### src/rtl/iob_fsm_initiator_pkg.sv
// iob_fsm_initiator_pkg: shared state encoding and timer sizing for the IOb initiator
package iob_fsm_initiator_pkg;

    typedef enum logic [1:0] {
        IDLE   = 2'd0,
        REQ    = 2'd1,
        WAIT_R = 2'd2,
        RSP    = 2'd3
    } state_t;

    function automatic int timer_w(input int timeout);
        return $clog2(timeout + 1);
    endfunction

endpackage

### src/rtl/iob_fsm_initiator_if.sv
// iob_fsm_initiator_if: sequencer command/response port plus IOb request/response bus
// master: the initiator (drives cmd_ready, rsp_*, iob_avalid/addr/wdata/wstrb)
// slave : sequencer and peripheral side (drives cmd_*, iob_ready, iob_rvalid/rdata)
interface iob_fsm_initiator_if #(
    parameter int ADDR_W = 4,
    parameter int DATA_W = 32
);
    logic                  cmd_valid_i;
    logic                  cmd_ready_o;
    logic [ADDR_W-1:0]     cmd_addr_i;
    logic [DATA_W-1:0]     cmd_wdata_i;
    logic [DATA_W/8-1:0]   cmd_wstrb_i;
    logic                  rsp_valid_o;
    logic [DATA_W-1:0]     rsp_rdata_o;
    logic                  rsp_err_o;
    logic                  iob_avalid_o;
    logic [ADDR_W-1:0]     iob_addr_o;
    logic [DATA_W-1:0]     iob_wdata_o;
    logic [DATA_W/8-1:0]   iob_wstrb_o;
    logic                  iob_rvalid_i;
    logic [DATA_W-1:0]     iob_rdata_i;
    logic                  iob_ready_i;

    modport master (
        input  cmd_valid_i, cmd_addr_i, cmd_wdata_i, cmd_wstrb_i,
        input  iob_rvalid_i, iob_rdata_i, iob_ready_i,
        output cmd_ready_o, rsp_valid_o, rsp_rdata_o, rsp_err_o,
        output iob_avalid_o, iob_addr_o, iob_wdata_o, iob_wstrb_o
    );

    modport slave (
        output cmd_valid_i, cmd_addr_i, cmd_wdata_i, cmd_wstrb_i,
        output iob_rvalid_i, iob_rdata_i, iob_ready_i,
        input  cmd_ready_o, rsp_valid_o, rsp_rdata_o, rsp_err_o,
        input  iob_avalid_o, iob_addr_o, iob_wdata_o, iob_wstrb_o
    );
endinterface

### src/rtl/iob_fsm_init_timer.sv
// iob_fsm_init_timer: transaction timer with clear/enable, flags the TIMEOUT-th counted cycle
// Ports: clk_i, arst_n_i (async active-low), cke_i (freeze), clr_i, en_i, expire_o
module iob_fsm_init_timer
    import iob_fsm_initiator_pkg::*;
#(
    parameter int TIMEOUT = 255
) (
    input  logic clk_i,
    input  logic arst_n_i,
    input  logic cke_i,
    input  logic clr_i,
    input  logic en_i,
    output logic expire_o
);
    localparam int W = timer_w(TIMEOUT);

    logic [W-1:0] cnt_q, cnt_d;

    always_comb cnt_d = clr_i ? '0 : en_i ? cnt_q + 1'b1 : cnt_q;

    always_ff @(posedge clk_i or negedge arst_n_i)
        if (!arst_n_i) cnt_q <= '0;
        else if (cke_i) cnt_q <= cnt_d;

    // the counting cycle that would bring the count to TIMEOUT is the last one allowed
    assign expire_o = en_i & (cnt_q == W'(TIMEOUT - 1));
endmodule

### src/rtl/iob_fsm_initiator.sv
// iob_fsm_initiator: IOb manager issuing one sequencer command at a time with bounded timeout
// Ports: clk_i, arst_n_i (async active-low), cke_i (low freezes everything),
//        bus (master modport: cmd valid/ready, one-cycle rsp strobe, IOb request/response)
module iob_fsm_initiator
    import iob_fsm_initiator_pkg::*;
#(
    parameter int ADDR_W  = 4,
    parameter int DATA_W  = 32,
    parameter int TIMEOUT = 255
) (
    input  logic clk_i,
    input  logic arst_n_i,
    input  logic cke_i,
    iob_fsm_initiator_if.master bus
);
    localparam int STRB_W = DATA_W / 8;

    state_t              state_q, state_d;
    logic [ADDR_W-1:0]   addr_q, addr_d;
    logic [DATA_W-1:0]   wdata_q, wdata_d;
    logic [STRB_W-1:0]   wstrb_q, wstrb_d;
    logic [DATA_W-1:0]   rdata_q, rdata_d;
    logic                err_q, err_d;
    logic                drain_q, drain_d;
    logic                cmd_rdy, accept, expire;

    // a timed-out read may still return data later; block new commands until it is swallowed
    assign cmd_rdy = (state_q == IDLE) & ~drain_q;
    assign accept  = bus.cmd_valid_i & cmd_rdy;

    iob_fsm_init_timer #(.TIMEOUT(TIMEOUT)) u_timer (
        .clk_i    (clk_i),
        .arst_n_i (arst_n_i),
        .cke_i    (cke_i),
        .clr_i    (accept),
        .en_i     ((state_q == REQ) | (state_q == WAIT_R)),
        .expire_o (expire)
    );

    always_comb begin
        state_d = state_q;
        addr_d  = addr_q;
        wdata_d = wdata_q;
        wstrb_d = wstrb_q;
        rdata_d = rdata_q;
        err_d   = err_q;
        drain_d = drain_q & ~bus.iob_rvalid_i;
        case (state_q)
            IDLE:
                if (accept) begin
                    state_d = REQ;
                    addr_d  = bus.cmd_addr_i;
                    wdata_d = bus.cmd_wdata_i;
                    wstrb_d = bus.cmd_wstrb_i;
                end
            REQ:
                // completion takes priority over a simultaneous expiry
                if (bus.iob_ready_i) begin
                    state_d = |wstrb_q ? RSP : WAIT_R;
                    err_d   = 1'b0;
                    rdata_d = '0;
                end else if (expire) begin
                    state_d = RSP;
                    err_d   = 1'b1;
                    rdata_d = '0;
                end
            WAIT_R:
                if (bus.iob_rvalid_i) begin
                    state_d = RSP;
                    err_d   = 1'b0;
                    rdata_d = bus.iob_rdata_i;
                end else if (expire) begin
                    state_d = RSP;
                    err_d   = 1'b1;
                    rdata_d = '0;
                    drain_d = 1'b1;
                end
            RSP:     state_d = IDLE;
            default: state_d = IDLE;
        endcase
    end

    always_ff @(posedge clk_i or negedge arst_n_i)
        if (!arst_n_i) begin
            state_q <= IDLE;
            addr_q  <= '0;
            wdata_q <= '0;
            wstrb_q <= '0;
            rdata_q <= '0;
            err_q   <= 1'b0;
            drain_q <= 1'b0;
        end else if (cke_i) begin
            state_q <= state_d;
            addr_q  <= addr_d;
            wdata_q <= wdata_d;
            wstrb_q <= wstrb_d;
            rdata_q <= rdata_d;
            err_q   <= err_d;
            drain_q <= drain_d;
        end

    assign bus.cmd_ready_o  = cmd_rdy;
    assign bus.rsp_valid_o  = state_q == RSP;
    assign bus.rsp_rdata_o  = rdata_q;
    assign bus.rsp_err_o    = err_q;
    assign bus.iob_avalid_o = state_q == REQ;
    assign bus.iob_addr_o   = addr_q;
    assign bus.iob_wdata_o  = wdata_q;
    assign bus.iob_wstrb_o  = wstrb_q;
endmodule
### src/flat_wrapper.sv
// flat-port wrapper written by rule: the top's interface ports become plain ports
module iob_fsm_initiator_flat import iob_fsm_initiator_pkg::*;
#(
    parameter int ADDR_W  = 4,
    parameter int DATA_W  = 32,
    parameter int TIMEOUT = 255
)
  (clk_i, arst_n_i, cke_i, bus_cmd_valid_i, bus_cmd_addr_i, bus_cmd_wdata_i, bus_cmd_wstrb_i, bus_iob_rvalid_i, bus_iob_rdata_i, bus_iob_ready_i, bus_cmd_ready_o, bus_rsp_valid_o, bus_rsp_rdata_o, bus_rsp_err_o, bus_iob_avalid_o, bus_iob_addr_o, bus_iob_wdata_o, bus_iob_wstrb_o);
  iob_fsm_initiator_if #(.ADDR_W(ADDR_W), .DATA_W(DATA_W)) bus_i ();
  input  logic clk_i;
  input  logic arst_n_i;
  input  logic cke_i;
  input wire logic [$bits(bus_i.cmd_valid_i)-1:0] bus_cmd_valid_i;
  input wire logic [$bits(bus_i.cmd_addr_i)-1:0] bus_cmd_addr_i;
  input wire logic [$bits(bus_i.cmd_wdata_i)-1:0] bus_cmd_wdata_i;
  input wire logic [$bits(bus_i.cmd_wstrb_i)-1:0] bus_cmd_wstrb_i;
  input wire logic [$bits(bus_i.iob_rvalid_i)-1:0] bus_iob_rvalid_i;
  input wire logic [$bits(bus_i.iob_rdata_i)-1:0] bus_iob_rdata_i;
  input wire logic [$bits(bus_i.iob_ready_i)-1:0] bus_iob_ready_i;
  output wire logic [$bits(bus_i.cmd_ready_o)-1:0] bus_cmd_ready_o;
  output wire logic [$bits(bus_i.rsp_valid_o)-1:0] bus_rsp_valid_o;
  output wire logic [$bits(bus_i.rsp_rdata_o)-1:0] bus_rsp_rdata_o;
  output wire logic [$bits(bus_i.rsp_err_o)-1:0] bus_rsp_err_o;
  output wire logic [$bits(bus_i.iob_avalid_o)-1:0] bus_iob_avalid_o;
  output wire logic [$bits(bus_i.iob_addr_o)-1:0] bus_iob_addr_o;
  output wire logic [$bits(bus_i.iob_wdata_o)-1:0] bus_iob_wdata_o;
  output wire logic [$bits(bus_i.iob_wstrb_o)-1:0] bus_iob_wstrb_o;
  assign bus_i.cmd_valid_i = bus_cmd_valid_i;
  assign bus_i.cmd_addr_i = bus_cmd_addr_i;
  assign bus_i.cmd_wdata_i = bus_cmd_wdata_i;
  assign bus_i.cmd_wstrb_i = bus_cmd_wstrb_i;
  assign bus_i.iob_rvalid_i = bus_iob_rvalid_i;
  assign bus_i.iob_rdata_i = bus_iob_rdata_i;
  assign bus_i.iob_ready_i = bus_iob_ready_i;
  assign bus_cmd_ready_o = bus_i.cmd_ready_o;
  assign bus_rsp_valid_o = bus_i.rsp_valid_o;
  assign bus_rsp_rdata_o = bus_i.rsp_rdata_o;
  assign bus_rsp_err_o = bus_i.rsp_err_o;
  assign bus_iob_avalid_o = bus_i.iob_avalid_o;
  assign bus_iob_addr_o = bus_i.iob_addr_o;
  assign bus_iob_wdata_o = bus_i.iob_wdata_o;
  assign bus_iob_wstrb_o = bus_i.iob_wstrb_o;
  iob_fsm_initiator #(.ADDR_W(ADDR_W), .DATA_W(DATA_W), .TIMEOUT(TIMEOUT)) u_core (.clk_i(clk_i), .arst_n_i(arst_n_i), .cke_i(cke_i), .bus(bus_i));
endmodule
### config.mk
export PLATFORM = ihp-sg13g2
export DESIGN_NAME = iob_fsm_initiator_flat
export DESIGN_NICKNAME = d
export VERILOG_FILES = /design/src/rtl/iob_fsm_initiator_pkg.sv /design/src/rtl/iob_fsm_initiator_if.sv /design/src/rtl/iob_fsm_init_timer.sv /design/src/rtl/iob_fsm_initiator.sv /design/src/flat_wrapper.sv
export SDC_FILE = /design/constraint.sdc
export NUM_CORES = 1
export LEC_CHECK = 0
export BUFFER_PORTS_ARGS = -buffer_cell sg13g2_buf_4
export CORE_AREA = 20 20 138 141
export DETAILED_ROUTE_END_ITERATION = 6
export DIE_AREA = 0 0 158 161
export GPL_ROUTABILITY_DRIVEN = 0
export HOLD_SLACK_MARGIN = 0.15
export MAX_ROUTING_LAYER = Metal4
export PLACE_DENSITY_LB_ADDON = 0.3
export SLEW_MARGIN = 20
export SYNTH_ARGS = -nofsm -noshare
export SYNTH_HDL_FRONTEND = slang
export SYNTH_HIERARCHICAL = 1
export SYNTH_SLANG_ARGS = --single-unit
### constraint.sdc
create_clock -name clk_i -period 3.9 [get_ports clk_i]
set_clock_uncertainty 0.2 [all_clocks]
set_input_delay 0.195 -clock clk_i [delete_from_list [all_inputs] [get_ports clk_i]]
set_output_delay 0.195 -clock clk_i [all_outputs]
set_load 0.005 [all_outputs]
# Yosys cells after proc, flatten, opt, wreduce, memory -nomap -nowiden
# Index checks and enable logic that the tools add are counted.
# Widths: inputs -> output; s select.
[totals] regBits=84 input_bits=78 output_inout_bits=76
[classes] addsub=1 n_eq_ne=5 mux=19 n_bitwise=7 n_reduce_logical=8
[op_table] cell="$mux 32" count=3
[op_table] cell="$pmux 32 s2" count=1
[op_table] cell="$mux 8" count=2
[op_table] cell="$add 8x1->8 const B" count=1
[op_table] cell="$eq 8x8->1 const B" count=1
[op_table] cell="$mux 2" count=4
[op_table] cell="$pmux 2 s4" count=1
[op_table] cell="$mux 1" count=7
[op_table] cell="$reduce_and 2->1" count=3
[op_table] cell="$and 1x1->1" count=4
[op_table] cell="$eq 2x2->1 const B" count=2
[op_table] cell="$reduce_bool 2->1" count=2
[op_table] cell="$reduce_or 4->1" count=1
[op_table] cell="$reduce_and 3->1" count=1
[op_table] cell="$eq 2x1->1 const B" count=1
[op_table] cell="$logic_not 2->1" count=1
[op_table] cell="$ne 2x2->1 const B" count=1
[op_table] cell="$not 1->1" count=2
[op_table] cell="$pmux 1 s2" count=1
[op_table] cell="$or 1x1->1" count=1

# Logic depth before layout (Yosys ltp)
[logic_depth] ltp_word=6 ltp_mapped=10

# Cells and area by module
# Netlist, hierarchy kept.
[by_module_without_submodules] module="iob_fsm_initiator" instances=1 cells_each=374 area_each_um2=6907.3
[by_module_without_submodules] module="iob_fsm_init_timer" instances=1 cells_each=45 area_each_um2=736.6

# Least setup slack after synthesis
# No wires, ideal clock.
[synth_timing] kind="register to register" startpoint="reg u_core.state_q[1]" endpoint="reg u_core.rdata_q[22] (netlist: u_core/bus.rsp_rdata_o[22])" t_arrival_ps=1352 required_ps=3579 slack_ps=2227 path_stages_with_launch=11 n_path_buf=3 period_less_slack_ps=1673 cell_sequence="dfrbpq_1 > buf_8 > xor2_1 > nor2b_1 > nand2_1 > nor3_1 > or2_1 > buf_2 > buf_1 > a221oi_1 > or3_1"
[synth_between] elab_chain_cells=6 elab_cells_between_ends=10 classes_between="2 x eq/ne; 4 x mux; 2 x bitwise; 2 x reduce/logical"
[synth_lines] item="start, declared" line="iob_fsm_initiator.sv:18" rtl="state_t state_q, state_d;"
[synth_lines] item="start signal, assigned" line="iob_fsm_initiator.sv:93" rtl="state_q <= state_d;"
[synth_lines] item="$eq 2x1->1 or $eq 2x2->1 (tied branches)" line="iob_fsm_initiator.sv:36" rtl=".en_i ((state_q == REQ) | (state_q == WAIT_R)),"
[synth_lines] item="$or 1x1->1 *" line="iob_fsm_initiator.sv:36"
[synth_lines] item="$and 1x1->1 *" line="iob_fsm_init_timer.sv:26" rtl="assign expire_o = en_i & (cnt_q == W'(TIMEOUT - 1));"
[synth_lines] item="net u_core.expire" line="iob_fsm_initiator.sv:25" rtl="logic cmd_rdy, accept, expire;"
[synth_lines] item="$mux 32 *"
[synth_lines] item="$mux 32 (on tied branches)"
[synth_lines] item="$pmux 32 s2 *" line="iob_fsm_initiator.sv:48" rtl="case (state_q)"
[synth_lines] item="end signal, assigned" line="iob_fsm_initiator.sv:97" rtl="rdata_q <= rdata_d;"
[synth_lines] item="end, declared" line="iob_fsm_initiator.sv:22" rtl="logic [DATA_W-1:0] rdata_q, rdata_d;"
# Mark *: on every way through the listed nets, which the timed path passes. The rest lies on a longest branch.
# A chain may end at the register's enable or synchronous reset.

# Worst setup path after layout
[layout_timing] startpoint="reg u_core.state_q[0]" endpoint="reg u_core.rdata_q[17] (netlist: u_core/bus.rsp_rdata_o[17])"
# Same word-level chain as after synthesis.

==> results.cfg <==
[sta]
worst_pin_slew_ns = 0.371
fin_tns_setup_ns = 0
slew_violations = 0
hold_viol = 0
fin_crit_sh = 0.573
setup_viol = 0
rsz0062_at_grt = false
period_needed_ns = 2.23
slew_headroom = 0.852
drv_fanout = 1
fmax_ghz = 0.448

[clock_network]
cts_resized = 0
clock-root-buffer = buf_4
htreeDepth = 4
tritoncts = built
postCtsSetupRepairBufs = 0
clock_path_buffers = 2
clock_latency_ns = 0.34
cts-buffers-inserted = 17
clock-sinks = 84
cts-hold-fix-buffers = 124
clkTransAtPathRegs_ns = 0.04

[detailed_routing]
routed_wl_um = 26000
wl_per_cell_um = 35.0
first_pass_iters = 5
ant_nets = 0
drt_iter0_markers = 461
post-route-drc-count = 0
via_count = 4842
vias_per_cell = 6.53

[critical_path]
rrSetupSlack_ns = 1.67
reg2reg_depth = 9
r2r-end = u_core/bus.rsp_rdata_o[17]
crit_required_ns = 3.92
worst_setup_path_start_kind = flop
cp_data_arrival_time_ns = 2.25
crit_slowest_cell = dfrbpq_1
timing.rr.start = u_core/state_q[0]
endpoint_kind = flop
crit_type = reg2reg
slowest_delay_ns = 0.28
crit_path_cell_trace = xor2_1, nor2b_1, nand2_1, nor3_1, or2_1, buf_1, buf_1, a221oi_1, or3_1
path_common_cell = buf_1
critPathMaxFanout = 8

[synth]
yosysSeqAreaShare = 0.538
synth_area_sq_um = 7640
synthTopCellsByArea = dfrbpq_1 (54%), mux2_1 (9.7%), a221oi_1 (6.3%), or3_1 (5.3%), inv_1 (5.2%)
postSynthCellCount = 419
synth_top_area_frac = 0.538
synth_warnings = 5
synth_nets = 497
ys_ff_latch = 84
yosysTopAreaCell = dfrbpq_1
ys_types = 26
synth_area_per_cell_sq_um = 18.2

[pwr]
ir_drop_uv = 5280
pwr-share-clk = 0.146
pwr-share-seq = 0.469
p_int_uw = 2940
power.share.switching = 0.259
powerDensity_nw_per_um2 = 323
power.net_switching_uw = 1030
power.leakage_uw = 0.247
pwr-share-comb = 0.385

[final_layout]
syn_to_final_growth_pct = 60.9
layout.nets = 809
num_antenna_cells = 0
drive_gt1_frac = 0.231
finalNonFillerCells = 741

[floorplan]
taps = 0
dieArea_sq_um = 25400
die_x_um = 158
die_h_um = 161
core_area_sq_um = 13800
std_cell_rows = 31
start_util = 0.555
ios = 154

[placement]
port_buffers = 153
dp_hpwl_um = 14000
dp_cells = 588

[hold_path]
hp-class = reg2reg
min_to = u_core/bus.iob_wdata_o[17]
min_path_cells = 1
holdCritStartpoint = u_core/bus.iob_wdata_o[17]

[global_routing]
grt_max_degree = 17
grt_pass1_vias = 4713
top_usage_layer = Metal2
grt_usage = 0.191
antenna_found_initial = 0
grtUsagemetal3 = 0.161
grtUsagemetal2 = 0.391
grt.overflow.total = 0
grtUsagemetal4 = 0.0297
grt_pass1_wl_um = 38300

[run_status]
status = finished, violations left
violations = max-fanout violations

[job]
max-cap-violations = 0
[per-layer routing]
metal	part of all wire	wire (um)
Metal2	0.54	14000
Metal3	0.34	8810
Metal4	0.12	3200
Metal5	0	0
[worst max-delay path by stage]
stage	startpoint	to	slack, ns
global route	u_core/state_q[0]	u_core/bus.rsp_rdata_o[6]	1.52
CTS	u_core/state_q[0]	u_core/bus.rsp_rdata_o[30]	1.80
floorplan	u_core/state_q[1]	u_core/bus.rsp_rdata_o[22]	2.23
detailed placement	u_core/state_q[0]	u_core/bus.rsp_rdata_o[15]	1.83
global placement	u_core/state_q[0]	u_core/bus.rsp_rdata_o[18]	1.95
finish	u_core/state_q[0]	u_core/bus.rsp_rdata_o[17]	1.67
[flip-flops by register name, summed over array words and instances, names as in the netlist]
register,flops
u_core/state_q,2
u_core/drain_q,1
u_core/bus.iob_wdata_o,32
u_core/bus.rsp_rdata_o,32
u_core/bus.iob_wstrb_o,4
u_core/bus.rsp_err_o,1
u_core/u_timer/cnt_q,8
u_core/bus.iob_addr_o,4
[synth_stat cells]
cell type   n
a21oi_1     1
a221oi_1   33
a22oi_1     3
and2_1      4
buf_1      13
buf_2      12
buf_4       2
buf_8       8
dfrbpq_1   84
inv_1      73
mux2_1     41
nand2_1     6
nand2b_1    1
nand3_1     4
nand3b_1    1
nand4_1     1
nor2_1     40
nor2b_1     5
nor3_1     38
nor3_2      1
nor4_1      3
o21ai_1     3
or2_1       2
or3_1      32
xnor2_1     7
xor2_1      1
[layout make-up]
cell class,instances,area [sq um]
clock buffer,17,392
sequential,84,4120
multi-input combinational,227,2710
clock inverter,12,65.3
fill,346,1480
timing repair buffer,328,4620
inverter,73,397
[logic make-up after synthesis]
family,after synthesis,synth area share
xor+xnor,8,0.0152
flops,84,0.538
buf+inv,108,0.107
compound gates,40,0.0717
mux,41,0.0973
simple gates,138,0.170
[cell usage in the layout (no fill, tap or decap)]
| cell | netlist | routed |
|---|---|---|
| a22oi_1 | 3 | 3 |
| o21ai_1 | 3 | 3 |
| nand3_1 | 4 | 4 |
| mux2_1 | 41 | 41 |
| dfrbpq_1 | 84 | 84 |
| nor2_1 | 40 | 40 |
| nor2b_1 | 5 | 5 |
| nand4_1 | 1 | 1 |
| nand2b_1 | 1 | 1 |
| nand3b_1 | 1 | 1 |
| xor2_1 | 1 | 1 |
| a21oi_1 | 1 | 1 |
| nor3_1 | 38 | 38 |
| nor3_2 | 1 | 1 |
| or2_1 | 2 | 2 |
| and2_1 | 4 | 4 |
| dlygate4sd3_1 | 0 | 124 |
| inv_1 | 73 | 85 |
| xnor2_1 | 7 | 7 |
| buf_4 | 2 | 154 |
| or3_1 | 32 | 32 |
| buf_8 | 8 | 16 |
| a221oi_1 | 33 | 33 |
| nand2_1 | 6 | 6 |
| buf_1 | 13 | 51 |
| nor4_1 | 3 | 3 |
[per-stage QoR]
step,setup slack [ns],hold slack [ns],total power [uW],util,area (sq um)
4_1_cts,1.80,0.133,3800,0.892,12300
3_3_place_gp,1.95,0.103,2900,0.712,9810
5_1_grt,1.52,0.155,4120,0.892,12300
6_report,1.67,0.143,3970,0.892,12300
2_1_floorplan,2.23,0.0709,2330,-,7640
3_5_place_dp,1.83,0.113,2940,0.712,9810
[worst max-delay path, delay by kind of cell, from the launching register on]
| family | cells | cell delay [ns] |
|---|---|---|
| flops | 1 | 0.28 |
| compound gates | 1 | 0.13 |
| buf+inv | 2 | 0.42 |
| simple gates | 5 | 0.87 |
| xor+xnor | 1 | 0.22 |
[power groups by stage]
stage / Combinational, uW / Sequential [uW] / Clock, uW
2_1_floorplan: 532 / 1800 / 0
3_3_place_gp: 1070 / 1830 / 0
3_5_place_dp: 1110 / 1840 / 0
4_1_cts: 1420 / 1830 / 553
5_1_grt: 1620 / 1890 / 609
6_report: 1530 / 1860 / 579
No activity file was read; power rests on OpenSTA's default activity.
